[src/rtl/uart_pkg.sv]
// uart_pkg: shared FSM state encodings, oversampling constants and the baud divider helper
package uart_pkg;
  localparam int OVERSAMPLE = 16;
  localparam int MID_SAMPLE = 7;
  localparam logic [2:0] S_IDLE = 3'd0, S_START = 3'd1, S_DATA = 3'd2, S_PARITY = 3'd3, S_STOP = 3'd4;
  function automatic int uart_div(input int clk_hz, input int baud);
    return clk_hz / (baud * OVERSAMPLE);
  endfunction
endpackage

[src/rtl/uart_v3_if.sv]
// uart_v3_if: core-side transmit/receive word handshake of uart_v3
interface uart_v3_if #(parameter int DATA_BITS = 8);
  logic [DATA_BITS-1:0] tx_data, rx_data;
  logic tx_valid, tx_ready, rx_valid, rx_frame_err, rx_parity_err;
  modport master(output tx_data, tx_valid, input tx_ready, rx_data, rx_valid, rx_frame_err, rx_parity_err);
  modport slave(input tx_data, tx_valid, output tx_ready, rx_data, rx_valid, rx_frame_err, rx_parity_err);
endinterface

[src/rtl/uart_baud_tick.sv]
// uart_baud_tick: 16x oversample tick divider with a clearable 4-bit bit-phase counter
module uart_baud_tick #(parameter int DIV = 1) (
  input  logic       clk,
  input  logic       rst,
  input  logic       clr_i,
  output logic       tick_o,
  output logic [3:0] phase_o
);
  localparam int W = DIV > 1 ? $clog2(DIV) : 1;
  logic [W-1:0] cnt_q, cnt_d;
  logic [3:0] phase_q, phase_d;
  assign tick_o = cnt_q == W'(DIV - 1);
  assign phase_o = phase_q;
  always_comb begin
    cnt_d = clr_i || tick_o ? '0 : cnt_q + 1'b1;
    phase_d = clr_i ? '0 : tick_o ? phase_q + 4'd1 : phase_q;
  end
  always_ff @(posedge clk) begin
    if (rst) begin
      cnt_q <= '0;
      phase_q <= '0;
    end else begin
      cnt_q <= cnt_d;
      phase_q <= phase_d;
    end
  end
endmodule

[src/rtl/uart_v3.sv]
// uart_v3: full-duplex UART with independent TX/RX engines and 16x oversampled RX.
// Define UART_PARITY_EN to add a parity bit (sense set by PARITY_ODD) to every frame.
module uart_v3 import uart_pkg::*; #(
  parameter int CLK_HZ     = 50000000,
  parameter int BAUD       = 115200,
  parameter int DATA_BITS  = 8,
  parameter int STOP_BITS  = 1,
  parameter int PARITY_ODD = 0
) (
  input  logic      CLK50M,
  input  logic      RST,
  input  logic      RX,
  output logic      TX,
  uart_v3_if.slave  bus
);
`ifdef UART_PARITY_EN
  localparam bit PAR_EN = 1'b1;
`else
  localparam bit PAR_EN = 1'b0;
`endif
  localparam int DIV = uart_div(CLK_HZ, BAUD);
  localparam logic [2:0] AFTER_DATA = PAR_EN ? S_PARITY : S_STOP;
  localparam logic [3:0] LAST_PH = 4'(OVERSAMPLE - 1);
  localparam logic [3:0] MID_PH = 4'(MID_SAMPLE);
  localparam logic [3:0] LAST_BIT = 4'(DATA_BITS - 1);
  localparam logic PAR_SENSE = 1'(PARITY_ODD);

  if (DIV < 1) begin : g_bad_div
    $error("uart_v3: CLK_HZ/(BAUD*16) must be at least 1");
  end
  if (DATA_BITS < 5 || DATA_BITS > 9 || STOP_BITS < 1 || STOP_BITS > 2) begin : g_bad_frame
    $error("uart_v3: DATA_BITS must be 5..9 and STOP_BITS 1 or 2");
  end

  logic tx_tick, tx_acc, tx_end;
  logic [3:0] tx_ph;
  logic [2:0] tx_st_q, tx_st_d;
  logic [DATA_BITS-1:0] tx_sh_q, tx_sh_d;
  logic [3:0] tx_bit_q, tx_bit_d;
  logic tx_stop_q, tx_stop_d, tx_par_q, tx_par_d;

  assign tx_acc = bus.tx_valid && tx_st_q == S_IDLE;
  assign tx_end = tx_tick && tx_ph == LAST_PH;

  // Accepting a word restarts the TX bit phase so the start bit gets a full 16 ticks
  uart_baud_tick #(.DIV(DIV)) u_tx_tick (
    .clk(CLK50M), .rst(RST), .clr_i(tx_acc), .tick_o(tx_tick), .phase_o(tx_ph)
  );

  always_comb begin
    tx_st_d = tx_st_q;
    tx_sh_d = tx_sh_q;
    tx_bit_d = tx_bit_q;
    tx_stop_d = tx_stop_q;
    tx_par_d = tx_par_q;
    case (tx_st_q)
      S_IDLE: if (tx_acc) begin
        tx_st_d = S_START;
        tx_sh_d = bus.tx_data;
        tx_par_d = ^bus.tx_data ^ PAR_SENSE;
        tx_bit_d = '0;
        tx_stop_d = 1'b0;
      end
      S_START: if (tx_end) tx_st_d = S_DATA;
      S_DATA: if (tx_end) begin
        tx_sh_d = tx_sh_q >> 1;
        tx_bit_d = tx_bit_q + 4'd1;
        if (tx_bit_q == LAST_BIT) tx_st_d = AFTER_DATA;
      end
      S_PARITY: if (tx_end) tx_st_d = S_STOP;
      S_STOP: if (tx_end) begin
        tx_stop_d = 1'b1;
        if (tx_stop_q == 1'(STOP_BITS - 1)) tx_st_d = S_IDLE;
      end
      default: tx_st_d = S_IDLE;
    endcase
  end

  assign bus.tx_ready = tx_st_q == S_IDLE;
  assign TX = tx_st_q == S_START ? 1'b0 : tx_st_q == S_DATA ? tx_sh_q[0] :
              tx_st_q == S_PARITY ? tx_par_q : 1'b1;

  logic rx_s1_q, rx_s2_q;
  logic rx_tick, rx_mid, rx_samp, rx_clr;
  logic [3:0] rx_ph;
  logic [2:0] rx_st_q, rx_st_d;
  logic [DATA_BITS-1:0] rx_sh_q, rx_sh_d, rx_data_q, rx_data_d;
  logic [3:0] rx_bit_q, rx_bit_d;
  logic rx_par_q, rx_par_d, rx_valid_q, rx_valid_d, rx_ferr_q, rx_ferr_d, rx_perr_q, rx_perr_d;

  assign rx_mid = rx_tick && rx_ph == MID_PH;
  assign rx_samp = rx_tick && rx_ph == LAST_PH;
  // Phase restarts at the start edge, then again at start mid-bit so data samples land mid-bit
  assign rx_clr = !rx_s2_q && ((rx_st_q == S_IDLE && rx_tick) || (rx_st_q == S_START && rx_mid));

  uart_baud_tick #(.DIV(DIV)) u_rx_tick (
    .clk(CLK50M), .rst(RST), .clr_i(rx_clr), .tick_o(rx_tick), .phase_o(rx_ph)
  );

  always_comb begin
    rx_st_d = rx_st_q;
    rx_sh_d = rx_sh_q;
    rx_bit_d = rx_bit_q;
    rx_par_d = rx_par_q;
    rx_data_d = rx_data_q;
    rx_valid_d = 1'b0;
    rx_ferr_d = 1'b0;
    rx_perr_d = 1'b0;
    case (rx_st_q)
      S_IDLE: if (rx_tick && !rx_s2_q) rx_st_d = S_START;
      S_START: if (rx_mid) begin
        rx_st_d = rx_s2_q ? S_IDLE : S_DATA;
        rx_bit_d = '0;
      end
      S_DATA: if (rx_samp) begin
        rx_sh_d = {rx_s2_q, rx_sh_q[DATA_BITS-1:1]};
        rx_bit_d = rx_bit_q + 4'd1;
        if (rx_bit_q == LAST_BIT) rx_st_d = AFTER_DATA;
      end
      S_PARITY: if (rx_samp) begin
        rx_par_d = rx_s2_q;
        rx_st_d = S_STOP;
      end
      S_STOP: if (rx_samp) begin
        rx_st_d = S_IDLE;
        rx_data_d = rx_sh_q;
        rx_valid_d = 1'b1;
        rx_ferr_d = !rx_s2_q;
        rx_perr_d = PAR_EN && (rx_par_q != (^rx_sh_q ^ PAR_SENSE));
      end
      default: rx_st_d = S_IDLE;
    endcase
  end

  assign bus.rx_data = rx_data_q;
  assign bus.rx_valid = rx_valid_q;
  assign bus.rx_frame_err = rx_ferr_q;
  assign bus.rx_parity_err = rx_perr_q;

  always_ff @(posedge CLK50M) begin
    if (RST) begin
      tx_st_q <= S_IDLE;
      tx_sh_q <= '0;
      tx_bit_q <= '0;
      tx_stop_q <= 1'b0;
      tx_par_q <= 1'b0;
      rx_s1_q <= 1'b1;
      rx_s2_q <= 1'b1;
      rx_st_q <= S_IDLE;
      rx_sh_q <= '0;
      rx_bit_q <= '0;
      rx_par_q <= 1'b0;
      rx_data_q <= '0;
      rx_valid_q <= 1'b0;
      rx_ferr_q <= 1'b0;
      rx_perr_q <= 1'b0;
    end else begin
      tx_st_q <= tx_st_d;
      tx_sh_q <= tx_sh_d;
      tx_bit_q <= tx_bit_d;
      tx_stop_q <= tx_stop_d;
      tx_par_q <= tx_par_d;
      rx_s1_q <= RX;
      rx_s2_q <= rx_s1_q;
      rx_st_q <= rx_st_d;
      rx_sh_q <= rx_sh_d;
      rx_bit_q <= rx_bit_d;
      rx_par_q <= rx_par_d;
      rx_data_q <= rx_data_d;
      rx_valid_q <= rx_valid_d;
      rx_ferr_q <= rx_ferr_d;
      rx_perr_q <= rx_perr_d;
    end
  end
endmodule

[src/flat_wrapper.sv]
// flat-port wrapper written by rule: the top's interface ports become plain ports
module uart_v3_flat import uart_pkg::*;
#(
  parameter int CLK_HZ     = 50000000,
  parameter int BAUD       = 115200,
  parameter int DATA_BITS  = 8,
  parameter int STOP_BITS  = 1,
  parameter int PARITY_ODD = 0
)
  (CLK50M, RST, RX, TX, bus_tx_data, bus_tx_valid, bus_tx_ready, bus_rx_data, bus_rx_valid, bus_rx_frame_err, bus_rx_parity_err);
  uart_v3_if #(.DATA_BITS(DATA_BITS)) bus_i ();
  input  logic CLK50M;
  input  logic RST;
  input  logic RX;
  output logic TX;
  input wire logic [$bits(bus_i.tx_data)-1:0] bus_tx_data;
  input wire logic [$bits(bus_i.tx_valid)-1:0] bus_tx_valid;
  output wire logic [$bits(bus_i.tx_ready)-1:0] bus_tx_ready;
  output wire logic [$bits(bus_i.rx_data)-1:0] bus_rx_data;
  output wire logic [$bits(bus_i.rx_valid)-1:0] bus_rx_valid;
  output wire logic [$bits(bus_i.rx_frame_err)-1:0] bus_rx_frame_err;
  output wire logic [$bits(bus_i.rx_parity_err)-1:0] bus_rx_parity_err;
  assign bus_i.tx_data = bus_tx_data;
  assign bus_i.tx_valid = bus_tx_valid;
  assign bus_tx_ready = bus_i.tx_ready;
  assign bus_rx_data = bus_i.rx_data;
  assign bus_rx_valid = bus_i.rx_valid;
  assign bus_rx_frame_err = bus_i.rx_frame_err;
  assign bus_rx_parity_err = bus_i.rx_parity_err;
  uart_v3 #(.CLK_HZ(CLK_HZ), .BAUD(BAUD), .DATA_BITS(DATA_BITS), .STOP_BITS(STOP_BITS), .PARITY_ODD(PARITY_ODD)) u_core (.CLK50M(CLK50M), .RST(RST), .RX(RX), .TX(TX), .bus(bus_i));
endmodule
[config.mk]
export PLATFORM = ihp-sg13g2
export DESIGN_NAME = uart_v3_flat
export DESIGN_NICKNAME = d
export VERILOG_FILES = /design/src/rtl/uart_pkg.sv /design/src/rtl/uart_v3_if.sv /design/src/rtl/uart_baud_tick.sv /design/src/rtl/uart_v3.sv /design/src/flat_wrapper.sv
export SDC_FILE = /design/constraint.sdc
export NUM_CORES = 1
export LEC_CHECK = 0
export ABC_CLOCK_PERIOD_IN_PS = 1300
export BUFFER_PORTS_ARGS = -buffer_cell sg13g2_buf_2
export CORE_ASPECT_RATIO = 0.6
export CORE_MARGIN = 22
export CORE_UTILIZATION = 54
export CTS_CLUSTER_DIAMETER = 50
export CTS_CLUSTER_SIZE = 6
export DETAILED_ROUTE_END_ITERATION = 8
export GPL_TIMING_DRIVEN = 0
export MAX_ROUTING_LAYER = Metal4
export PLACE_DENSITY = 0.8
export SYNTH_ARGS = -nofsm -noshare
export SYNTH_HDL_FRONTEND = slang
export SYNTH_SLANG_ARGS = --single-unit
[constraint.sdc]
create_clock -name CLK50M -period 1.3 [get_ports CLK50M]
set_input_delay 0.13 -clock CLK50M [delete_from_list [all_inputs] [get_ports CLK50M]]
set_output_delay 0.13 -clock CLK50M [all_outputs]
set_load 0.01 [all_outputs]
# Word-level counts from Yosys, hierarchy flattened
# Index checks and enable logic that the tools add are counted.
# word_totals
regBits	62
in_bits	12
output_inout_bits	13
word_cells	117
# classes
addsub	6
eq_ne	28
mux	32
bitwise	2
n_reduce_logical	32
# ops
cell	n
2-to-1 mux 3 bit	13
case mux 3 bit (5 select lines)	2
!= test 2 x 1 -> 1 bit, second input constant	11
adder 4 x 1 -> 4 bit, second input constant	4
2-to-1 mux 4 bit	4
2-to-1 mux 8 bit	2
case mux 4 bit (2 select lines)	2
case mux 8 bit (2 select lines)	1
equality test 3 x 2 -> 1 bit, second input constant	4
equality test 4 x 3 -> 1 bit, second input constant	3
adder 5 x 1 -> 5 bit, second input constant	2
equality test 5 bit, second input constant	2
OR reduction 2 bit	5
AND reduction 3 bit	3
equality test 4 bit, second input constant	2
logical AND 1 bit	8
XOR reduction 8 bit	1
AND reduction 7 bit	1
equality test 3 x 1 -> 1 bit, second input constant	2
equality test 3 bit, second input constant	2
logical NOT 3 bit	2
2-to-1 mux 1 bit	6
AND reduction 2 bit	3
AND reduction 6 bit	1
other kinds (8)	14

# Logic depth before layout (Yosys ltp)
# Gate-level depths: netlist of the first run.
# depth
ltp_word	7
depth_mapped	8
mapped_depth_nobuf	5

# Cells and area by module
# A second synthesis of the first run with hierarchy kept.
# hier_totals
cells_unflattened	357
area_unflattened_um2	5914.6
# modules_own_cells
mod	instances	cells_per_inst	area_per_inst_um2	seq_area_each_um2
uart_v3	1	263	4259.8	2155.5
uart_baud_tick	2	47	827.4	440.9

# Least setup slack after synthesis of the first run
# OpenSTA, ideal clock, no wires.
# synth_path
path_kind	register to register
start	reg u_core.u_rx_tick.cnt_q[2]
end	reg u_core.rx_sh_q[1]
setup_time_ps	124
arrival_time_ps	1197
t_required_ps	1176
path_slack_ps	-21
stages_incl_launch_ff	7
n_path_buf	1
synth_period_minus_slack_ps	1321
path_cell_list	dfrbpq_1 nand2b_2 nor4_2 nand4_1 buf_4 mux2_1 nor2b_1
# synth_between
elab_chain_cells	3
# synth_rtl
item	line	text
from (decl)	uart_baud_tick.sv:10	logic [W-1:0] cnt_q, cnt_d;
from (signal assigned)	uart_baud_tick.sv:23	cnt_q <= cnt_d;
equality test 5 bit	uart_baud_tick.sv:12	assign tick_o = cnt_q == W'(DIV - 1);
logical AND 1 bit	uart_v3.sv:92	assign rx_samp = rx_tick && rx_ph == LAST_PH;
AND reduction 2 bit (no source line)	n/a	
to (signal assigned)	uart_v3.sv:166	rx_sh_q <= rx_sh_d;
to (decl)	uart_v3.sv:87	logic [DATA_BITS-1:0] rx_sh_q, rx_sh_d, rx_data_q, rx_data_d;
# No other way between the ends.
# A chain may end at the register's enable or synchronous reset.

# Worst setup path in the final report of the first run
# Ends and elaborated chain as after synthesis.

==> out/qor.tcl, run 1 <==
set qor(outcome) {complete, but fails checks}
set qor(violations) {max-fanout violations, negative setup slack}
set qor(synth.top_cell.area_share_pct) 52.58
set qor(tapCellCount) 0
set qor(routed_wire_length_per_instance_um) 22.94
set qor(synth.largest_area_cell) {sg13g2_dfrbpq_1}
set qor(io_buffers) 22
set qor(detailedRoute.firstPassIterationCount) 4
set qor(cts_tree) {done}
set qor(area_taken_by_multi_input_logic_gates_mm2) 0.002671
set qor(worst_r2r_path_depth) 8
set qor(routed_wl_um) 11290
set qor(grt-ovfl-total) 0
set qor(clkSlewWorstSetupHoldPaths_ns) 0.03
set qor(register_cell_area_after_layout_mm2) 0.003059
set qor(rows) 21
set qor(final_critical_path_setup_slack_ns) -0.02670
set qor(cts_num_sinks) 62
set qor(grt_pass1_wl_um) 17200
set qor(setup_violations) 7
set qor(fanout_violations) 1
set qor(floorplan.initialDensity_pct) 54.54
set qor(hold_path_depth) 3
set qor(rsz0062_at_grt) {true}
set qor(synth.yosys.seq_area_share_pct) 52.58
set qor(final-instance-count-excl-fill) 492
set qor(r2r_end) {u_core.rx_sh_q[1]}
set qor(numCtsBuffers) 17
set qor(pin_count) 25
set qor(min_period_ns) 1.327
set qor(maxSlewViolCount) 0
set qor(gpl.final_weighted_congestion) 0.5731
set qor(hold_path_class) {in -> reg}
set qor(setup.worst_path.end_class) {flop}
set qor(worst_ir_drop_vdd_uv) 12160
set qor(finalHoldViolations) 0
set qor(synth_comb_area_leader) {simple AND/OR/NAND/NOR gates}
set qor(detailedPlacementHpwl_um) 7698
set qor(via_per_inst) 5.563
set qor(antenna_violating_nets_post_route) 0
set qor(route.detailed.drc) 0
set qor(worst_slew_margin_rel_pct) 89.06
set qor(synth-compound-area-share_pct) 5.808
set qor(muxShareOfSynthArea_pct) 8.857
set qor(netlist_area_mm2) 0.005777
set qor(layout.core_utilization_pct) 71.99
set qor(clock_latency_on_the_worst_skew_pair_ns) 0.33
set qor(grt_max_degree) 17
set qor(cts.root.buffer_cell) {sg13g2_buf_4}
set qor(drive_above_1_share_pct) 19.92
set qor(timing_worst_slew_pin_value_ns) 0.2744
set qor(layout_overhead_on_the_synthesized_area_pct) 32.00
set qor(worst_r2r_startpoint) {u_core.u_rx_tick.cnt_q[2]}
set qor(critical_path.max_fanout) 8
set qor(pwr_density_cell_mw_per_mm2) 589.2
set qor(antenna_found_initial) 0
set qor(layout.filler_cells) 478
set qor(first_iter_violations) 168
set qor(antenna_cells_inserted) 0
set qor(post-place-cells) 426
set qor(dr_total_vias) 2737
set qor(criticalPathCategory) {reg -> reg}
set qor(htreeDepth) 4
set qor(die_height_um) 124.1
set qor(number_of_instances_in_the_synthesized_netlist) 326
set qor(ys_dominant_reg_cell) {sg13g2_dfrbpq_1}
set qor(hold_path_end) {u_core.tx_stop_q}
set qor(chipWidth_um) 177.5
set qor(max_cap_viol_count) 0
set qor(via_count_of_the_first_global_routing_pass) 2719
set qor(synth_xor_xnor_area_share_pct) 5.528
set qor(grt.total_usage_pct) 9.616
set qor(leakagePower_uw) 0.2331
set qor(hold_path.startpoint) {RST}
set qor(layout_skew_ns) 0.004097
set qor(final_min_period_over_clock_period_pct) 102.1
set qor(ys_types) 31
set qor(syn-mean-instance-area_um2) 17.72
set qor(timing.fmax_mhz) 753.8
set qor(design.core.area_mm2) 0.01059
set qor(finalNetCount) 504
set qor(cp_data_arrival_time_ns) 1.53
set qor(critical_path_required_ns) 1.50
set qor(area_of_the_die_mm2) 0.02204
set qor(setup.worst_path.start_class) {flop}
set qor(synthesis.yosys.warnings) 1
set qor(synth_seq_cells) 62
set qor(post_synth_main_area_contributors) {sg13g2_dfrbpq_1 (53%), sg13g2_mux2_1 (8.2%), sg13g2_nor2b_1 (5.2%)}
set qor(synth_simple_gate_area_share_pct) 23.90
set qor(rrSetupSlack_ns) -0.03
set qor(cts_max_path_buffers) 2
## critical path: stages, from the launching register on
cell	delay, ns
sg13g2_dfrbpq_2	0.19
sg13g2_nand2b_2	0.12
sg13g2_nor4_2	0.17
sg13g2_buf_1	0.12
sg13g2_nand4_1	0.14
sg13g2_buf_4	0.12
sg13g2_buf_8	0.09
sg13g2_mux2_1	0.14
sg13g2_nor2b_1	0.11
## where the power goes
group	internal, uW	switching [uW]
registers	2650	22.0
logic	178	183
clock network	930	535
## cells in the mapped netlist, drive strengths merged (3+ instances only)
cell type,count
or2,6
o21ai,13
nand4,5
nand2b,13
nand3,13
mux2,28
xor2,9
nor4,6
a21oi,14
a221oi,4
a22oi,3
and2,4
nor2b,33
dfrbpq,62
nor2,32
buf,18
nor3,18
inv,6
nand2,16
xnor2,13
nand3b,4
or3,3
## per-layer routing
metal   track usage (%)  routed length (um)
Metal2            17.20                5939
Metal3            11.12                4778
Metal4          0.08220                 570
Metal5                -                   0
## kinds of logic after synthesis
family | count (synthesis)
buffers and inverters | 24
xor gates and xnor gates | 22
muxes | 28
and+or+nand+nor | 154
AOI/OAI and AO/OA | 34
DFF | 62
other | 2
## per-stage QoR
step	hold slack (ns)	worst slack [ns]	instance area, um2	TNS (ns)	power, uW
3_3_place_gp	0.2696	-0.1895	6419	-3.547	2936
5_1_grt	0.04045	-0.09303	7626	-1.114	4630
3_5_place_dp	0.2717	-0.5079	6543	-10.96	2957
2_1_floorplan	0.2352	0.007683	6220	0	2875
6_report	0.05890	-0.02670	7626	-0.07864	4493
4_1_cts	0.002735	0.004079	7278	0	4469
## flip-flops by register name (all words and copies together), names as in the netlist
name                      cells
u_core.u_rx_tick.phase_o      4
u_core.rx_bit_q               4
u_core.tx_sh_q                8
u_core.rx_st_q                3
u_core.bus.rx_data            8
u_core.tx_par_q               1
u_core.tx_bit_q               4
u_core.u_tx_tick.cnt_q        5
u_core.bus.rx_frame_err       1
u_core.rx_s1_q                1
u_core.u_rx_tick.cnt_q        5
u_core.tx_st_q                3
u_core.rx_sh_q                8
u_core.u_tx_tick.phase_o      4
u_core.rx_s2_q                1
u_core.tx_stop_q              1
u_core.bus.rx_valid           1
## area by class of cell
class | instances | area share, %
sequential | 62 | 40.11
multi-input combinational | 238 | 35.02
timing repair buffer | 86 | 10.85
tie | 63 | 5.996
clock buffer | 17 | 5.139
buffer | 18 | 2.308
inverter | 6 | 0.4283
clock inverter | 2 | 0.1428
## worst max-delay path by stage
stage	to	from	depth (start not counted)	slack (ns)
floorplan	u_core.rx_sh_q[1]	u_core.u_rx_tick.cnt_q[1]	6	0.008
global placement	u_core.rx_sh_q[7]	u_core.u_rx_tick.cnt_q[1]	6	-0.19
detailed placement	u_core.tx_bit_q[1]	u_core.tx_st_q[1]	11	-0.51
CTS	u_core.bus.rx_data[7]	u_core.u_rx_tick.phase_o[0]	8	0.004
global route	u_core.bus.rx_data[7]	u_core.u_rx_tick.cnt_q[2]	8	-0.09
finish	u_core.rx_sh_q[1]	u_core.u_rx_tick.cnt_q[2]	8	-0.03
## layout by cell type, fill, tap and decap left out, types with 4 or more instances in the layout
master	count
sg13g2_a21oi_1	11
sg13g2_a221oi_1	4
sg13g2_and2_1	4
sg13g2_buf_1	59
sg13g2_buf_2	30
sg13g2_buf_4	5
sg13g2_buf_8	25
sg13g2_dfrbpq_1	50
sg13g2_dfrbpq_2	12
sg13g2_inv_1	8
sg13g2_mux2_1	26
sg13g2_nand2_1	13
sg13g2_nand2b_1	9
sg13g2_nand2b_2	4
sg13g2_nand3_1	13
sg13g2_nand3b_1	4
sg13g2_nand4_1	5
sg13g2_nor2_1	31
sg13g2_nor2b_1	29
sg13g2_nor2b_2	4
sg13g2_nor3_1	12
sg13g2_nor3_2	6
sg13g2_o21ai_1	13
sg13g2_or2_1	6
sg13g2_tiehi	62
sg13g2_xnor2_1	13
sg13g2_xor2_1	9
## what timing repair did
action / 4_1_cts / 5_1_grt
cloned: 0 / 0
pin swaps: 7 / 14
endpoints found under the setup margin: 37 / 35
setup buffers: 20 / 27
hold endpoints to repair: 1 / 1
hold buffers: 1 / 1
resized for setup: 38 / 25
Note: power is estimated with default switching activity, not from simulation.
==> run 2: changes to the inputs <==
--- a/config.mk
+++ b/config.mk
@@ -9,13 +9,14 @@
 export BUFFER_PORTS_ARGS = -buffer_cell sg13g2_buf_2
 export CORE_ASPECT_RATIO = 0.6
 export CORE_MARGIN = 22
-export CORE_UTILIZATION = 54
+export CORE_UTILIZATION = 55
+export CTS_BUF_LIST = sg13g2_buf_4
 export CTS_CLUSTER_DIAMETER = 50
 export CTS_CLUSTER_SIZE = 6
 export DETAILED_ROUTE_END_ITERATION = 8
 export GPL_TIMING_DRIVEN = 0
 export MAX_ROUTING_LAYER = Metal4
-export PLACE_DENSITY = 0.8
+export PLACE_DENSITY = 0.81
 export SYNTH_ARGS = -nofsm -noshare
 export SYNTH_HDL_FRONTEND = slang
 export SYNTH_SLANG_ARGS = --single-unit
==> out/qor.tcl, run 2 (synthesis results as in run 1) <==
set qor(clkSlewWorstSetupHoldPaths_ns) 0.04 ;# was 0.03 ns
set qor(chipWidth_um) 176.3 ;# was 177.5 um
set qor(rows) 20 ;# was 21
set qor(setup_violations) 0 ;# was 7
set qor(timing.hold.ws_ns) 0.08529 ;# was 0.05890 ns
set qor(antenna_cells_inserted) 0 ;# unchanged
set qor(cts_max_path_buffers) 2 ;# unchanged
set qor(max_cap_viol_count) 0 ;# unchanged
set qor(numCtsBuffers) 17 ;# unchanged
set qor(cp_data_arrival_time_ns) 1.45 ;# was 1.53 ns
set qor(dr_total_vias) 2627 ;# was 2737
set qor(route.detailed.drc) 0 ;# unchanged
set qor(area_of_the_die_mm2) 0.02175 ;# was 0.02204 mm2
set qor(criticalPathCategory) {reg -> reg} ;# unchanged
set qor(netSwitchingFraction_pct) 16.14 ;# was 16.45%
set qor(pwr-share-seq_pct) 67.6 ;# was 59.4%
set qor(min_period_ns) 1.297 ;# was 1.327 ns
set qor(via_per_inst) 5.484 ;# was 5.563
set qor(drive_above_1_share_pct) 20.67 ;# was 19.92%
set qor(detailedRoute.firstPassIterationCount) 4 ;# unchanged
set qor(outcome) {complete, but fails checks} ;# unchanged
set qor(antenna_found_initial) 0 ;# unchanged
set qor(postLayoutCellArea_mm2) 0.007395 ;# was 0.007626 mm2
set qor(layout_skew_ns) 0.006205 ;# was 0.004097 ns
set qor(power_frac_clock_pct) 23.2 ;# was 32.6%
set qor(via_count_of_the_first_global_routing_pass) 2699 ;# was 2719
set qor(first_iter_violations) 150 ;# was 168
set qor(grt-ovfl-total) 0 ;# unchanged
set qor(detailedPlacementHpwl_um) 7021 ;# was 7698 um
set qor(design.core.area_mm2) 0.009979 ;# was 0.01059 mm2
set qor(finalHoldViolations) 0 ;# unchanged
set qor(timing_worst_slew_pin_value_ns) 0.2730 ;# was 0.2744 ns
set qor(final_min_period_over_clock_period_pct) 99.79 ;# was 102.1%
set qor(maxSlewViolCount) 0 ;# unchanged
set qor(floorplan.initialDensity_pct) 57.89 ;# was 54.54%
set qor(grt.total_usage_pct) 9.039 ;# was 9.616%
set qor(routed_wire_length_per_instance_um) 21.59 ;# was 22.94 um
set qor(gpl.final_weighted_congestion) 0.6001 ;# was 0.5731
set qor(finalNetCount) 491 ;# was 504
set qor(critical_path_required_ns) 1.45 ;# was 1.50 ns
set qor(grt_pass1_wl_um) 16440 ;# was 17200 um
set qor(io_buffers) 22 ;# unchanged
set qor(layout.cells.most_common_list) {sg13g2_tiehi (62), sg13g2_buf_1 (51), sg13g2_dfrbpq_1 (50)} ;# was sg13g2_tiehi (62), sg13g2_buf_1 (59), sg13g2_dfrbpq_1 (50)
set qor(power_switching_uw) 635.8 ;# was 739.1 uW
set qor(worst_ir_drop_vdd_uv) 4119 ;# was 12160 uV
set qor(hold_path_class) {in -> reg} ;# unchanged
set qor(worst_slew_margin_rel_pct) 89.11 ;# was 89.06%
set qor(leakagePower_uw) 0.2071 ;# was 0.2331 uW
set qor(place_area_mm2) 0.006543 ;# unchanged
set qor(layout_overhead_on_the_synthesized_area_pct) 28.01 ;# was 32.00%
set qor(tapCellCount) 0 ;# unchanged
set qor(cts.root.buffer_cell) {sg13g2_buf_4} ;# unchanged
set qor(mostFrequentLayoutCell) {sg13g2_tiehi} ;# unchanged
set qor(timing.fmax_mhz) 770.8 ;# was 753.8 MHz
set qor(violations) {max-fanout violations} ;# was max-fanout violations, negative setup slack
set qor(grt_max_degree) 17 ;# unchanged
set qor(htreeDepth) 4 ;# unchanged
set qor(routed_wl_um) 10340 ;# was 11290 um
set qor(clock_latency_on_the_worst_skew_pair_ns) 0.28 ;# was 0.33 ns
set qor(setup.worst_path.start_class) {flop} ;# unchanged
set qor(rsz0062_at_grt) {true} ;# unchanged
set qor(setup.worst_path.end_class) {flop} ;# unchanged
set qor(cts_tree) {done} ;# unchanged
set qor(pin_count) 25 ;# unchanged
set qor(p_int_uw) 3302 ;# was 3754 uW
set qor(die_height_um) 123.4 ;# was 124.1 um
set qor(pwr_density_cell_mw_per_mm2) 532.5 ;# was 589.2 mW/mm2
set qor(layout.core_utilization_pct) 74.11 ;# was 71.99%
set qor(critical_path.max_fanout) 8 ;# unchanged
set qor(fanout_violations) 1 ;# unchanged
set qor(cts_num_sinks) 62 ;# unchanged
set qor(share_comb_of_total_power_pct) 9.2 ;# was 8.0%
set qor(antenna_violating_nets_post_route) 0 ;# unchanged
[run 2: cell types whose count changed in the layout (fill, tap and decap cells not counted), moves of 2 or more]
cell | previous run | this run
sg13g2_buf_8 | 25 | 5
sg13g2_buf_4 | 5 | 20
sg13g2_buf_1 | 59 | 51
sg13g2_nor2b_1 | 29 | 24
sg13g2_nor2b_2 | 4 | 9
sg13g2_buf_16 | 0 | 2
sg13g2_nor3_1 | 12 | 10
sg13g2_nor3_2 | 6 | 8
[run 2: path summary, 6_finish.rpt]
kind / cells after the start / from / slack [ns] / to
worst max-delay path: 8 / u_core.u_rx_tick.cnt_q[2] / 0.003 / u_core.bus.rx_data[2]
worst min-delay path: 3 / bus_tx_data[7] / 0.09 / u_core.tx_sh_q[7]
worst max register to register: 8 / u_core.u_rx_tick.cnt_q[2] / 0.003 / u_core.bus.rx_data[2]
worst min register to register: 1 / u_core.rx_s1_q / 0.29 / u_core.rx_s2_q
[run 2: routing by layer]
layer / share of wire [%] / GRT usage [%] / wire length, um / up-vias
Metal5: 0 / - / 0 / -
Metal4: 1.8 / 0 / 188 / 0
Metal3: 45 / 10.79 / 4603 / 42
Metal2: 54 / 15.82 / 5550 / 1185
Metal1: - / - / - / 1400
[run 2: timing repair]
| action | 4_1_cts | 5_1_grt |
|---|---|---|
| hold endpoints to repair | 0 | 1 |
| hold buffers | 0 | 1 |
| endpoints found under the setup margin | 36 | 31 |
| pin swaps | 8 | 10 |
| setup buffers | 17 | 19 |
| gates resized for setup | 39 | 27 |
| cloned | 0 | 0 |
[run 2: cell type report]
| type | instances | area [um2] |
|---|---|---|
| multi-input combinational | 238 | 2687 |
| clock buffer | 17 | 246.8 |
| timing repair buffer | 73 | 704.0 |
| sequential | 62 | 3059 |
| buffer | 18 | 197.8 |
| tie | 63 | 457.2 |
| inverter | 6 | 32.66 |
| clock inverter | 2 | 10.89 |
| fill | 425 | 2584 |
[run 2: worst max-delay path, stage by stage (launching register included)]
cell             delay (ns)
sg13g2_dfrbpq_2        0.19
sg13g2_nand2b_2        0.11
sg13g2_nor4_2          0.20
sg13g2_buf_1           0.13
sg13g2_nand4_1         0.10
sg13g2_buf_2           0.12
sg13g2_buf_8           0.09
sg13g2_mux2_1          0.14
sg13g2_nor2b_1         0.10
[run 2: power groups by stage]
stage	clock [uW]	sequential, uW	combinational (uW)
after floorplan	0	2680	191
after global placement	0	2690	244
final	914	2660	361
after detailed placement	0	2690	264
after CTS	937	2660	310
after global routing	1020	2660	397
[run 2: per-stage QoR]
stage	TNS, ns	worst slack [ns]	total power, uW	instances
global route	-0.7049	-0.06422	4076	479
CTS	-0.04053	-0.02828	3908	462
finish	0	0.002681	3938	479
detailed placement	-10.27	-0.4913	2953	426
global placement	-3.667	-0.1904	2933	409
floorplan	0	0.007683	2875	387
